`src/rtl/logic_unit.sv`:
```
// 16-bit bitwise logic and compare unit with registered result and flags.
// One cycle of latency; async active-high reset clears every output.
module logic_unit (
    input  logic        clk,
    input  logic        rst,
    input  logic [15:0] a,
    input  logic [15:0] b,
    input  logic [2:0]  opcode,
    output logic [31:0] outlu,
    output logic        za,
    output logic        zb,
    output logic        eq,
    output logic        gt,
    output logic        lt
);

    typedef enum logic [2:0] {
        OP_AND  = 3'b000,
        OP_OR   = 3'b001,
        OP_XOR  = 3'b010,
        OP_NAND = 3'b011,
        OP_NOR  = 3'b100,
        OP_XNOR = 3'b101,
        OP_NOTA = 3'b110,
        OP_CAT  = 3'b111
    } op_e;

    op_e         op;
    logic [31:0] outlu_d, outlu_q;
    logic        za_d, za_q;
    logic        zb_d, zb_q;
    logic        eq_d, eq_q;
    logic        gt_d, gt_q;
    logic        lt_d, lt_q;

    assign op = op_e'(opcode);

    // 16-bit ops zero-extend; only concatenation fills the upper half
    always_comb begin
        outlu_d = 32'h0;
        unique case (op)
            OP_AND:  outlu_d = {16'h0, a & b};
            OP_OR:   outlu_d = {16'h0, a | b};
            OP_XOR:  outlu_d = {16'h0, a ^ b};
            OP_NAND: outlu_d = {16'h0, ~(a & b)};
            OP_NOR:  outlu_d = {16'h0, ~(a | b)};
            OP_XNOR: outlu_d = {16'h0, ~(a ^ b)};
            OP_NOTA: outlu_d = {16'h0, ~a};
            OP_CAT:  outlu_d = {a, b};
            default: outlu_d = 32'h0;
        endcase
    end

    always_comb begin
        za_d = (a == 16'h0);
        zb_d = (b == 16'h0);
        eq_d = (a == b);
        gt_d = (a > b);
        lt_d = (a < b);
    end

    always_ff @(posedge clk or posedge rst) begin
        if (rst) begin
            outlu_q <= 32'h0;
            za_q    <= 1'b0;
            zb_q    <= 1'b0;
            eq_q    <= 1'b0;
            gt_q    <= 1'b0;
            lt_q    <= 1'b0;
        end else begin
            outlu_q <= outlu_d;
            za_q    <= za_d;
            zb_q    <= zb_d;
            eq_q    <= eq_d;
            gt_q    <= gt_d;
            lt_q    <= lt_d;
        end
    end

    assign outlu = outlu_q;
    assign za    = za_q;
    assign zb    = zb_q;
    assign eq    = eq_q;
    assign gt    = gt_q;
    assign lt    = lt_q;

endmodule

```
`config.mk`:
```
export PLATFORM = ihp-sg13g2
export DESIGN_NAME = logic_unit
export DESIGN_NICKNAME = d
export VERILOG_FILES = /design/src/rtl/logic_unit.sv
export SDC_FILE = /design/constraint.sdc
export NUM_CORES = 1
export LEC_CHECK = 0
export BUFFER_PORTS_ARGS = -buffer_cell sg13g2_buf_2
export CAP_MARGIN = 30
export CORE_MARGIN = 20
export CORE_UTILIZATION = 28
export CTS_CLUSTER_SIZE = 8
export DETAILED_ROUTE_END_ITERATION = 10
export GPL_ROUTABILITY_DRIVEN = 0
export HOLD_SLACK_MARGIN = 0.02
export MAX_ROUTING_LAYER = Metal4
export SLEW_MARGIN = 25
export SYNTH_ARGS = -nofsm -noshare
export SYNTH_HDL_FRONTEND = slang
export SYNTH_SLANG_ARGS = --single-unit
```
`constraint.sdc`:
```
create_clock -name clk -period 1.45 [get_ports clk]
set_input_delay 0.435 -clock clk [delete_from_list [all_inputs] [get_ports clk]]
set_output_delay 0.435 -clock clk [all_outputs]
set_load 0.05 [all_outputs]
```
### Word-level counts from Yosys, hierarchy flattened

Index checks and enable logic that the tools add are counted.

* bits in registers: 37
* input bits: 37
* logic and storage cells: 27

* $lt $le $gt $ge: 2
* equality and inequality tests: 8
* multiplexer cells: 1
* bitwise gates (word level): 7
* reduce and logical (&&, ||, !) cells: 3

Operators by type and width (count)
* case mux 32 bit (8 select lines): 1
* inverter 16 bit: 4
* logical NOT 16 bit: 2
* bitwise AND 16 bit: 1
* == test 16 bit: 1
* > comparator 16 bit: 1
* less-than comparator 16 bit: 1
* bitwise OR 16 bit: 1
* bitwise XOR 16 bit: 1
* == test 3 bit, second input constant: 4
* == test 3 x 2 -> 1 bit, second input constant: 2
* == test 3 x 1 -> 1 bit, second input constant: 1
* logical NOT 3 bit: 1

### Depth between registers and ports, before layout

Gate-level depths: netlist of the first run.

* depth in word-level cells: 3
* gate-level depth with buffers: 7
* gate-level depth less buffers: 6

### Worst setup path after synthesis of the first run

Ideal clock, no wire load.

* path kind: input port to flip-flop
* start: in b[14]
* end: reg lt_q, in the netlist lt
* setup time: 0.117 ns
* arrival: 1.123 ns
* slack: 0.210 ns
* stages on the path: 7
* cell sequence: buf_16 > nand2b_2 > nand2_2 > nor4_2 > nand4_1 > nand3b_1 > and2_1

* longest elaborated chain between the ends: 1

Ends and longest elaborated chain
* start: declaration: RTL line 7 `input logic [15:0] b,`
* less-than comparator 16 bit: RTL line 59 `lt_d = (a < b);`
* net lt_d: RTL line 34 `logic lt_d, lt_q;`
* end signal: assignment: RTL line 76 `lt_q <= lt_d;`
* end: declaration: RTL line 34

The timed path passes the listed nets, and every way through them passes these cells.

### Worst setup path in the final report of the first run

* start: in a[11]
* end: reg gt_q, in the netlist gt

* longest elaborated chain between the ends: 1

Ends and longest elaborated chain
* start: declaration: RTL line 6 `input logic [15:0] a,`
* > comparator 16 bit: RTL line 58 `gt_d = (a > b);`
* net gt_d: RTL line 33 `logic gt_d, gt_q;`
* end signal: assignment: RTL line 75 `gt_q <= gt_d;`
* end: declaration: RTL line 33

The timed path passes the listed nets, and every way through them passes these cells.

==> metrics.txt, run 1 <==
# TYPE chip_impl_metric gauge
chip_impl_metric{name="dieWidth",unit="um"} 173.0
chip_impl_metric{name="synth-seq-cells",unit=""} 37
chip_impl_metric{name="areaGrowthSynthToFinish",unit="%"} 19.78
chip_impl_metric{name="ant_nets",unit=""} 0
chip_impl_metric{name="static_power_due_to_leakage",unit="nW"} 714.6
chip_impl_metric{name="power.net_switching",unit="uW"} 647.7
chip_impl_metric{name="global_route.usage.total",unit="%"} 8.425
chip_impl_metric{name="drc",unit=""} 0
chip_impl_metric{name="synth_seq_area_share",unit="%"} 36.59
chip_impl_metric{name="cts.htree.levels",unit=""} 3
chip_impl_metric{name="timing.max_cap.violations",unit=""} 0
chip_impl_metric{name="relSlewSlack",unit="%"} 90.47
chip_impl_metric{name="maximum_achievable_frequency",unit="GHz"} 0.8210
chip_impl_metric{name="routed_via_density",unit=""} 6.528
chip_impl_metric{name="utilization",unit="%"} 34.85
chip_impl_metric{name="clk_path_buf_depth",unit=""} 2
chip_impl_metric{name="drv_fanout",unit=""} 0
chip_impl_metric{name="die_area",unit="mm^2"} 0.02993
chip_impl_info{name="synth_largest_area_cell",value="sg13g2_dfrbpq_1"} 1
chip_impl_metric{name="clkPwrFrac",unit="%"} 19.0
chip_impl_metric{name="period_minus_slack",unit="ps"} 1218
chip_impl_metric{name="grt_pass1_wl",unit="um"} 20770
chip_impl_metric{name="cts_buffers",unit=""} 9
chip_impl_info{name="cell_types_with_the_highest_counts_after_synthesis",value="46 x sg13g2_o21ai_1, 37 x sg13g2_dfrbpq_1, 36 x sg13g2_nor3_1"} 1
chip_impl_metric{name="grt_start_max_net_pins",unit=""} 9
chip_impl_info{name="timing.critical_path.to_type",value="flip-flop"} 1
chip_impl_info{name="cts_tree",value="done"} 1
chip_impl_metric{name="cts_repair_resize_count",unit=""} 0
chip_impl_metric{name="antenna-diode-count",unit=""} 0
chip_impl_metric{name="synth_largest_type_area_fraction",unit="%"} 36.59
chip_impl_metric{name="power.share.combinational",unit="%"} 23.3
chip_impl_metric{name="cellPowerDensity",unit="mW/mm^2"} 428.3
chip_impl_info{name="grt_setup_unrepaired",value="no"} 1
chip_impl_metric{name="critical_path_arrival",unit="ps"} 1310
chip_impl_metric{name="holdWs",unit="ps"} 404.6
chip_impl_metric{name="synthesis.area_per_instance",unit="um^2"} 14.23
chip_impl_metric{name="fill_cells",unit=""} 1152
chip_impl_metric{name="final_hold_viol_count",unit=""} 0
chip_impl_metric{name="postCtsHoldBufs",unit=""} 0
chip_impl_metric{name="drt_iter0_drc",unit=""} 233
chip_impl_metric{name="min_period_over_period",unit="%"} 84.00
chip_impl_metric{name="post_synth_inst_count",unit=""} 348
chip_impl_info{name="status",value="finished clean"} 1
chip_impl_metric{name="antenna_found_initial",unit=""} 0
chip_impl_metric{name="wire_per_inst",unit="um"} 29.08
chip_impl_metric{name="via_count_of_the_first_global_routing_pass",unit=""} 2989
chip_impl_metric{name="die_height",unit="um"} 173.0
chip_impl_metric{name="tightest_slew",unit="ps"} 238.9
chip_impl_metric{name="syn-cell-area",unit="mm^2"} 0.004953
chip_impl_metric{name="synth.yosys.warnings",unit=""} 1
chip_impl_metric{name="core_outline_area",unit="mm^2"} 0.01703
chip_impl_metric{name="initial_core_util",unit="%"} 29.09
chip_impl_metric{name="internal-power",unit="mW"} 1.893
chip_impl_metric{name="synth_nets",unit=""} 385
chip_impl_info{name="postSynth.topFlopCell",value="sg13g2_dfrbpq_1"} 1
chip_impl_metric{name="post-cts-setup-buffer-count",unit=""} 0
chip_impl_metric{name="routed_wirelength",unit="um"} 13490
chip_impl_metric{name="tap-cell-count",unit=""} 0
chip_impl_metric{name="setup_viol_count_final",unit=""} 0
chip_impl_metric{name="critPathRequiredTime",unit="ps"} 1540
chip_impl_metric{name="place.detailed.hpwl",unit="um"} 10920
chip_impl_metric{name="total_global_routing_overflow",unit=""} 0
chip_impl_metric{name="pin_count",unit=""} 74
chip_impl_metric{name="total_power",unit="mW"} 2.541
chip_impl_metric{name="power.switching_fraction",unit="%"} 25.49
chip_impl_metric{name="drtPass1Iterations",unit=""} 4
chip_impl_metric{name="final-max-slew-violation-count",unit=""} 0
chip_impl_metric{name="row_count",unit=""} 34
chip_impl_metric{name="numClockSinks",unit=""} 37
chip_impl_metric{name="place.port_buffers",unit=""} 73
chip_impl_metric{name="crit_fanout",unit=""} 8
chip_impl_metric{name="timing.setup.tns",unit="ps"} 0
chip_impl_metric{name="routed-via-count",unit=""} 3029
chip_impl_info{name="clock-root-buffer",value="sg13g2_buf_4"} 1
chip_impl_metric{name="seq_power_share",unit="%"} 57.6
chip_impl_metric{name="synth.distinct_cells",unit=""} 33
chip_impl_metric{name="final_layout_size_suffix_gt1_share",unit="%"} 23.06
chip_impl_metric{name="worst_vdd_drop",unit="mV"} 4.523
chip_impl_metric{name="finish.net_count",unit=""} 500
chip_impl_info{name="critical_path_class",value="input port to flip-flop"} 1
chip_impl_info{name="min_path_type",value="input port to flip-flop"} 1
chip_impl_metric{name="path_clk_slew",unit="ps"} 50
chip_impl_info{name="synth_area_leaders",value="sg13g2_dfrbpq_1 37%, sg13g2_a221oi_1 8.5%, sg13g2_o21ai_1 8.4%"} 1
chip_impl_info{name="crit_path_start_kind",value="input port"} 1
chip_impl_info{name="post-synth-top-count-cell",value="sg13g2_o21ai_1"} 1
[worst paths after layout]
check / start / end / cells past startpoint
max: a[11] / gt / 6
min: b[15] / outlu[15] / 2
max in group asynchronous: rst / outlu[1] / 3
min in group asynchronous: rst / outlu[26] / 2
[critical path, stage by stage]
cell and delay, ps:
sg13g2_buf_2 90, sg13g2_nor2b_1 110, sg13g2_nor4_2 180, sg13g2_nand4_1 210, sg13g2_nand3b_1 170, sg13g2_a21oi_1 110
[per-stage QoR]
stage / worst slack (ps) / std cells / cell area (um^2)
global placement: 39.16 / 452 / 5786
floorplan: 164.1 / 348 / 4953
CTS: 267.3 / 464 / 5933
finish: 232.0 / 464 / 5933
global route: 207.2 / 464 / 5933
detailed placement: 24.08 / 452 / 5786
[flip-flops by register name (all words and copies together) (netlist names)]
signal	cells
outlu	32
gt	1
lt	1
za	1
zb	1
eq	1
[final cells by class]
type	instances	area, um^2	share of cell area, %
clock buffers	9	130.6	2.202
multi-input cells	251	2609	43.98
flip-flops and latches	37	1813	30.55
clock inverters	3	16.33	0.2752
repair buffers	138	1217	20.52
inverters	26	147.0	2.477
[routing by layer]
| metal | track usage (%) | wire [um] | up-vias |
|---|---|---|---|
| Metal5 | - | 0 | - |
| Metal4 | 0.2396 | 679 | 0 |
| Metal2 | 16.04 | 6920 | 1417 |
| Metal3 | 8.861 | 5894 | 107 |
| Metal1 | - | - | 1505 |
[cells in the final DEF, fill, tap and decap left out]
cell | Yosys | final
sg13g2_nor2b_1 | 14 | 14
sg13g2_nor4_1 | 9 | 9
sg13g2_inv_4 | 1 | 1
sg13g2_and4_1 | 2 | 2
sg13g2_nor3_1 | 36 | 36
sg13g2_nor3_2 | 1 | 1
sg13g2_nand2_1 | 6 | 6
sg13g2_nand2_2 | 1 | 1
sg13g2_a21o_1 | 6 | 6
sg13g2_nor2_1 | 18 | 18
sg13g2_nor2b_2 | 1 | 1
sg13g2_buf_2 | 11 | 84
sg13g2_buf_1 | 16 | 49
sg13g2_inv_1 | 25 | 28
sg13g2_nand2b_2 | 2 | 2
sg13g2_nand2b_1 | 6 | 6
sg13g2_xnor2_1 | 4 | 4
sg13g2_xor2_1 | 15 | 15
sg13g2_nor4_2 | 2 | 2
sg13g2_nand4_1 | 5 | 5
sg13g2_dfrbpq_1 | 37 | 37
sg13g2_a21oi_1 | 12 | 12
sg13g2_a221oi_1 | 29 | 29
sg13g2_nand3b_1 | 1 | 1
sg13g2_nor2_2 | 1 | 1
sg13g2_or2_1 | 6 | 6
sg13g2_buf_8 | 4 | 3
sg13g2_o21ai_1 | 46 | 46
sg13g2_a22oi_1 | 1 | 1
sg13g2_buf_4 | 2 | 11
sg13g2_nand3_1 | 16 | 16
sg13g2_and2_1 | 11 | 11
[power by group through the flow]
stage / clock [mW] / combinational [mW] / sequential [mW]
after global routing: 0.545 / 0.644 / 1.47
after CTS: 0.504 / 0.595 / 1.47
after global placement: 0 / 0.581 / 1.48
after floorplan: 0 / 0.269 / 1.60
final: 0.484 / 0.593 / 1.46
after detailed placement: 0 / 0.595 / 1.48
[cells by family after synthesis]
family	synth area share, %
compound gates	20.88
xor+xnor	5.568
buf+inv	10.73
flops	36.59
simple gates	26.23
Power figures use the tool's default switching activity.
==> inputs of run 2 (changes only) <==
==> constraint.sdc (replaced) <==
create_clock -name clk -period 1.2 [get_ports clk]
set_input_delay 0.36 -clock clk [delete_from_list [all_inputs] [get_ports clk]]
set_output_delay 0.36 -clock clk [all_outputs]
set_load 0.05 [all_outputs]
==> run 2 against run 1 <==
  * First-iteration DRC count down 2.6%
  * Count of clock-buffer cells in the layout unchanged
  * Final area rose by 7.2%
  * Sequential share of layout area down 2.1 points
  * Cell count grew 9.3%
  * Critical path depth up 2
  * Sequential power grew 21%
  * Setup slack got worse by 83 ps
  * Utilization increased by 2.5 points
  * Clock power grew 20%
  * Combinational power increased by 29%
  * Largest cell class unchanged
==> metrics.txt, run 2 (synthesis gave the netlist of run 1 again) <==
# TYPE chip_impl_metric gauge
chip_impl_metric{name="routed_wirelength",unit="um"} 13460
chip_impl_metric{name="core_outline_area",unit="mm^2"} 0.01703
chip_impl_metric{name="antenna_found_initial",unit=""} 0
chip_impl_info{name="critPathTopFamily",value="compound AO/OA/AOI/OAI gates"} 1
chip_impl_info{name="path_cells",value="buf_2, buf_1, nand2b_1, o21ai_1, a21oi_1, o21ai_1, a221oi_1, and2_1"} 1
chip_impl_metric{name="relSlewSlack",unit="%"} 92.34
chip_impl_metric{name="wire_per_inst",unit="um"} 26.54
chip_impl_info{name="critical_path_class",value="input port to flip-flop"} 1
chip_impl_metric{name="final_critical_path_setup_slack",unit="ps"} 149.3
chip_impl_info{name="timing.critical_path.to_type",value="flip-flop"} 1
chip_impl_info{name="min_path_type",value="input port to flip-flop"} 1
chip_impl_info{name="clock-root-buffer",value="sg13g2_buf_4"} 1
chip_impl_metric{name="clkPwrFrac",unit="%"} 18.6
chip_impl_metric{name="place.detailed.hpwl",unit="um"} 11100
chip_impl_metric{name="power.switching_fraction",unit="%"} 25.27
chip_impl_metric{name="dieWidth",unit="um"} 173.0
chip_impl_info{name="status",value="finished clean"} 1
chip_impl_metric{name="utilization",unit="%"} 37.36
chip_impl_metric{name="tightest_slew",unit="ps"} 192.0
chip_impl_metric{name="final-instance-count-excl-fill",unit=""} 507
chip_impl_metric{name="drtPass1Iterations",unit=""} 4
chip_impl_metric{name="global_route.usage.total",unit="%"} 8.429
chip_impl_metric{name="holdWs",unit="ps"} 307.6
chip_impl_metric{name="critical-path-max-stage-delay",unit="ps"} 220
chip_impl_metric{name="post-cts-setup-buffer-count",unit=""} 0
chip_impl_metric{name="place_inst",unit=""} 495
chip_impl_metric{name="postCtsHoldBufs",unit=""} 0
chip_impl_metric{name="whs_path_depth",unit=""} 2
chip_impl_info{name="crit_path_start_kind",value="input port"} 1
chip_impl_info{name="commonest_cells_after_routing_fill_and_taps_aside",value="85 x sg13g2_buf_1, 84 x sg13g2_buf_2, 46 x sg13g2_o21ai_1"} 1
chip_impl_metric{name="timing.setup.tns",unit="ps"} 0
chip_impl_info{name="layout.cells.most_common",value="sg13g2_buf_1"} 1
chip_impl_metric{name="routed_via_density",unit=""} 6.148
chip_impl_metric{name="die_area",unit="mm^2"} 0.02993
chip_impl_metric{name="dpl_worst_slack",unit="ps"} -77.09
chip_impl_info{name="grt_setup_unrepaired",value="no"} 1
chip_impl_metric{name="worst_vdd_drop",unit="mV"} 4.205
chip_impl_metric{name="multiInputGateArea",unit="mm^2"} 0.002609
chip_impl_metric{name="die_height",unit="um"} 173.0
chip_impl_metric{name="power.net_switching",unit="uW"} 787.2
chip_impl_metric{name="row_count",unit=""} 34
chip_impl_info{name="cts_tree",value="done"} 1
chip_impl_metric{name="layout.cell_area.non_filler",unit="mm^2"} 0.006361
chip_impl_metric{name="internal-power",unit="mW"} 2.327
chip_impl_metric{name="largest_register_ff_count",unit=""} 32
chip_impl_metric{name="cts_buffers",unit=""} 9
chip_impl_metric{name="static_power_due_to_leakage",unit="nW"} 692.1
chip_impl_metric{name="final_layout_size_suffix_gt1_share",unit="%"} 22.68
chip_impl_metric{name="total_global_routing_overflow",unit=""} 0
chip_impl_metric{name="maximum_achievable_frequency",unit="GHz"} 0.9517
chip_impl_metric{name="sequential_cell_area",unit="mm^2"} 0.001813
chip_impl_info{name="critical-path-slowest-cell",value="sg13g2_a221oi_1"} 1
chip_impl_metric{name="critPathRequiredTime",unit="ps"} 1310
chip_impl_metric{name="critical_path_arrival",unit="ps"} 1160
chip_impl_metric{name="antenna-diode-count",unit=""} 0
chip_impl_metric{name="place.port_buffers",unit=""} 73
chip_impl_metric{name="drt_iter0_drc",unit=""} 227
chip_impl_metric{name="path_clk_slew",unit="ps"} 40
chip_impl_metric{name="post_dp_cell_area",unit="mm^2"} 0.006214
chip_impl_metric{name="cts_repair_resize_count",unit=""} 0
chip_impl_metric{name="finish.net_count",unit=""} 543
chip_impl_metric{name="drc",unit=""} 0
chip_impl_metric{name="grt_pass1_wl",unit="um"} 20910
chip_impl_metric{name="grt_start_max_net_pins",unit=""} 9
chip_impl_info{name="crit_top_cell",value="sg13g2_o21ai_1"} 1
chip_impl_metric{name="seq_power_share",unit="%"} 56.9
chip_impl_metric{name="crit_fanout",unit=""} 3
chip_impl_metric{name="cellPowerDensity",unit="mW/mm^2"} 489.6
chip_impl_metric{name="critical_path_cell_count",unit=""} 8
chip_impl_metric{name="wl_metal4",unit="um"} 495
chip_impl_metric{name="numClockSinks",unit=""} 37
chip_impl_metric{name="final_hold_viol_count",unit=""} 0
chip_impl_metric{name="final-max-slew-violation-count",unit=""} 0
chip_impl_metric{name="routed-via-count",unit=""} 3117
chip_impl_metric{name="ant_nets",unit=""} 0
chip_impl_metric{name="period_minus_slack",unit="ps"} 1051
chip_impl_info{name="topRoutingLayerUsed",value="Metal4"} 1
chip_impl_metric{name="clk_path_buf_depth",unit=""} 2
chip_impl_metric{name="initial_core_util",unit="%"} 29.09
chip_impl_metric{name="via_count_of_the_first_global_routing_pass",unit=""} 3181
chip_impl_metric{name="timing.max_cap.violations",unit=""} 0
chip_impl_metric{name="total_power",unit="mW"} 3.114
chip_impl_metric{name="routedLengthmetal2",unit="um"} 7165
chip_impl_metric{name="tap-cell-count",unit=""} 0
chip_impl_metric{name="worst_path_buffer_plus_inverter_count",unit=""} 2
chip_impl_metric{name="pin_count",unit=""} 74
chip_impl_metric{name="areaGrowthSynthToFinish",unit="%"} 28.42
chip_impl_metric{name="metal3RoutedLength",unit="um"} 5795
chip_impl_metric{name="cts.htree.levels",unit=""} 3
chip_impl_metric{name="power.share.combinational",unit="%"} 24.5
chip_impl_metric{name="setup_viol_count_final",unit=""} 0
chip_impl_metric{name="min_period_over_period",unit="%"} 87.56
chip_impl_metric{name="fill_cells",unit=""} 1130
chip_impl_metric{name="drv_fanout",unit=""} 0
-- run 2: area by class of cell --
type,count,share of cell area (%)
multi-input combinational,251,41.02
sequential,37,28.49
timing repair buffer,181,25.84
inverter,26,2.339
clock buffer,9,2.054
clock inverter,3,0.2567
-- run 2: metal layers --
layer | GRT usage, % | vias to the layer above
Metal4 | 0.01497 | 0
Metal5 | - | -
Metal3 | 9.204 | 94
Metal2 | 15.83 | 1426
Metal1 | - | 1597
-- run 2: path summary, 6_finish.rpt --
path,start,to,slack (ps)
setup / recovery,a[10],lt,150
min in group asynchronous,rst,outlu[26],410
hold / removal,a[0],outlu[16],310
max in group asynchronous,rst,outlu[31],490
-- run 2: power groups by stage --
stage | sequential, mW | combinational [mW] | clock, mW
after CTS | 1.77 | 0.767 | 0.607
after global routing | 1.77 | 0.829 | 0.653
final | 1.77 | 0.764 | 0.580
after detailed placement | 1.79 | 0.764 | 0
after global placement | 1.79 | 0.749 | 0
after floorplan | 1.93 | 0.325 | 0
==> inputs of run 3 (changes only) <==
==> constraint.sdc (replaced) <==
create_clock -name clk -period 1.4 [get_ports clk]
set_input_delay 0.42 -clock clk [delete_from_list [all_inputs] [get_ports clk]]
set_output_delay 0.42 -clock clk [all_outputs]
set_load 0.05 [all_outputs]
==> run 3 against run 2 <==
  * Via count down 1.6%
  * Non-clock buffer count down 20
  * Sequential power down 15%
  * Highest routed layer unchanged
  * First-iteration DRC count down 22%
  * Hold slack better by 69 ps
  * Combinational power down 17%
  * Clock power down 11%
  * Sequential share of layout area up 1.2 points
  * Global-route usage up 0.11 points
  * Total power down 14%
  * Utilization down 1.5 points
  * Die area unchanged
==> metrics.txt, run 3 (synthesis gave the netlist of run 1 again) <==
# TYPE chip_impl_metric gauge
chip_impl_info{name="status",value="finished clean"} 1
chip_impl_metric{name="antenna_found_initial",unit=""} 0
chip_impl_metric{name="global_route.usage.total",unit="%"} 8.542
chip_impl_metric{name="critPathRequiredTime",unit="ps"} 1510
chip_impl_metric{name="via_count_of_the_first_global_routing_pass",unit=""} 3099
chip_impl_info{name="min_path_type",value="input port to flip-flop"} 1
chip_impl_info{name="layout.cells.most_common",value="sg13g2_buf_2"} 1
chip_impl_metric{name="final_hold_viol_count",unit=""} 0
chip_impl_metric{name="routed-via-count",unit=""} 3066
chip_impl_metric{name="place.port_buffers",unit=""} 73
chip_impl_metric{name="power.net_switching",unit="uW"} 694.6
chip_impl_metric{name="multiInputGateArea",unit="mm^2"} 0.002609
chip_impl_metric{name="final_critical_path_setup_slack",unit="ps"} 266.1
chip_impl_metric{name="timing.max_cap.violations",unit=""} 0
chip_impl_metric{name="dpl_worst_slack",unit="ps"} -202.7
chip_impl_metric{name="row_count",unit=""} 34
chip_impl_metric{name="min_period_over_period",unit="%"} 80.99
chip_impl_metric{name="areaGrowthSynthToFinish",unit="%"} 23.19
chip_impl_metric{name="path_clk_slew",unit="ps"} 50
chip_impl_metric{name="final-instance-count-excl-fill",unit=""} 487
chip_impl_metric{name="utilization",unit="%"} 35.84
chip_impl_info{name="clock-root-buffer",value="sg13g2_buf_4"} 1
chip_impl_metric{name="power.share.combinational",unit="%"} 23.7
chip_impl_metric{name="final-max-slew-violation-count",unit=""} 0
chip_impl_metric{name="grt_pass1_wl",unit="um"} 20970
chip_impl_metric{name="period_minus_slack",unit="ps"} 1134
chip_impl_metric{name="sequential_cell_area",unit="mm^2"} 0.001813
chip_impl_metric{name="drc",unit=""} 0
chip_impl_metric{name="wire_per_inst",unit="um"} 28.08
chip_impl_metric{name="fill_cells",unit=""} 1163
chip_impl_metric{name="ant_nets",unit=""} 0
chip_impl_metric{name="dieWidth",unit="um"} 173.0
chip_impl_metric{name="place_inst",unit=""} 476
chip_impl_info{name="critical_path_class",value="input port to flip-flop"} 1
chip_impl_metric{name="tap-cell-count",unit=""} 0
chip_impl_info{name="critical-path-slowest-cell",value="sg13g2_nor4_1"} 1
chip_impl_metric{name="total_global_routing_overflow",unit=""} 0
chip_impl_metric{name="cts.htree.levels",unit=""} 3
chip_impl_metric{name="setup_viol_count_final",unit=""} 0
chip_impl_metric{name="largest_register_ff_count",unit=""} 32
chip_impl_metric{name="cts_repair_resize_count",unit=""} 0
chip_impl_metric{name="crit_fanout",unit=""} 2
chip_impl_info{name="timing.critical_path.to_type",value="flip-flop"} 1
chip_impl_info{name="critPathTopFamily",value="simple AND/OR/NAND/NOR gates"} 1
chip_impl_metric{name="cellPowerDensity",unit="mW/mm^2"} 436.8
chip_impl_metric{name="critical-path-max-stage-delay",unit="ps"} 250
chip_impl_metric{name="total_power",unit="mW"} 2.665
chip_impl_metric{name="maximum_achievable_frequency",unit="GHz"} 0.8819
chip_impl_metric{name="numClockSinks",unit=""} 37
chip_impl_metric{name="global_route.usage.metal2",unit="%"} 15.87
chip_impl_metric{name="critical_path_cell_count",unit=""} 8
chip_impl_metric{name="routed_wirelength",unit="um"} 13680
chip_impl_metric{name="routed_via_density",unit=""} 6.296
chip_impl_metric{name="drv_fanout",unit=""} 0
chip_impl_metric{name="cts_buffers",unit=""} 9
chip_impl_metric{name="initial_core_util",unit="%"} 29.09
chip_impl_metric{name="critical_path_arrival",unit="ps"} 1250
chip_impl_metric{name="postCtsHoldBufs",unit=""} 0
chip_impl_metric{name="die_area",unit="mm^2"} 0.02993
chip_impl_info{name="path_cells",value="buf_2, inv_4, nor2_1, nor4_1, buf_1, nand4_1, nand3b_1, and2_1"} 1
chip_impl_metric{name="tightest_slew",unit="ps"} 260.2
chip_impl_metric{name="die_height",unit="um"} 173.0
chip_impl_metric{name="grt_start_max_net_pins",unit=""} 9
chip_impl_info{name="crit_path_start_kind",value="input port"} 1
chip_impl_metric{name="groute.layer.metal3.usage",unit="%"} 9.467
chip_impl_metric{name="static_power_due_to_leakage",unit="nW"} 702.6
chip_impl_info{name="grt_setup_unrepaired",value="no"} 1
chip_impl_metric{name="pin_count",unit=""} 74
chip_impl_info{name="cts_tree",value="done"} 1
chip_impl_metric{name="relSlewSlack",unit="%"} 89.62
chip_impl_info{name="grt.busiest_layer",value="Metal2"} 1
chip_impl_metric{name="antenna-diode-count",unit=""} 0
chip_impl_metric{name="power.switching_fraction",unit="%"} 26.06
chip_impl_metric{name="clkPwrFrac",unit="%"} 19.4
chip_impl_metric{name="finish.net_count",unit=""} 523
chip_impl_info{name="worst_setup_path_startpoint",value="a[7]"} 1
chip_impl_metric{name="post-cts-setup-buffer-count",unit=""} 0
chip_impl_metric{name="clk_path_buf_depth",unit=""} 2
chip_impl_metric{name="core_outline_area",unit="mm^2"} 0.01703
chip_impl_metric{name="internal-power",unit="mW"} 1.970
chip_impl_info{name="crit_end",value="lt"} 1
chip_impl_metric{name="drtPass1Iterations",unit=""} 4
chip_impl_metric{name="final_layout_size_suffix_gt1_share",unit="%"} 21.15
chip_impl_metric{name="seq_power_share",unit="%"} 56.8
chip_impl_metric{name="worst_vdd_drop",unit="mV"} 4.658
chip_impl_info{name="commonest_cells_after_routing_fill_and_taps_aside",value="80 x sg13g2_buf_2, 76 x sg13g2_buf_1, 46 x sg13g2_o21ai_1"} 1
chip_impl_metric{name="place.detailed.hpwl",unit="um"} 11110
chip_impl_metric{name="global_route.usage.metal4",unit="%"} 0
chip_impl_metric{name="worst_path_buffer_plus_inverter_count",unit=""} 3
chip_impl_metric{name="drt_iter0_drc",unit=""} 178
-- run 3: changes by cell type in the layout (fill, tap and decap cells not counted), sizes merged --
cell,change
buf,-20
-- run 3: how the worst min path moves through the flow --
stage,start,endpoint,depth (start not counted)
final,b[15],outlu[15],2
after global routing,b[15],outlu[15],2
after CTS,b[15],outlu[15],2
after detailed placement,b[15],outlu[15],2
after global placement,b[15],outlu[15],2
after floorplan,b[15],outlu[15],1
-- run 3: cell type report --
type,count,area share (%)
multi-input cells,251,42.76
flip-flops and latches,37,29.71
repair buffers,161,22.72
inverters,26,2.409
clock buffers,9,2.141
clock inverters,3,0.2676
-- run 3: power groups by stage --
stage,logic [mW],registers (mW),clock network [mW]
2_1_floorplan,0.279,1.66,0
3_3_place_gp,0.616,1.53,0
3_5_place_dp,0.630,1.53,0
4_1_cts,0.634,1.52,0.534
5_1_grt,0.689,1.52,0.577
6_report,0.632,1.51,0.518
-- run 3: routing by layer --
metal / wire length [um] / vias up
Metal5: 0 / -
Metal4: 645 / 0
Metal3: 6120 / 123
Metal2: 6911 / 1385
Metal1: - / 1558
-- run 3: stage by stage --
step	setup TNS, ps	cell area (um^2)	hold slack [ps]
floorplan	0	4953	501.1
CTS	0	6102	372.4
finish	0	6102	376.6
global placement	0	5940	634.5
global route	0	6102	366.2
detailed placement	-476.5	5955	615.5
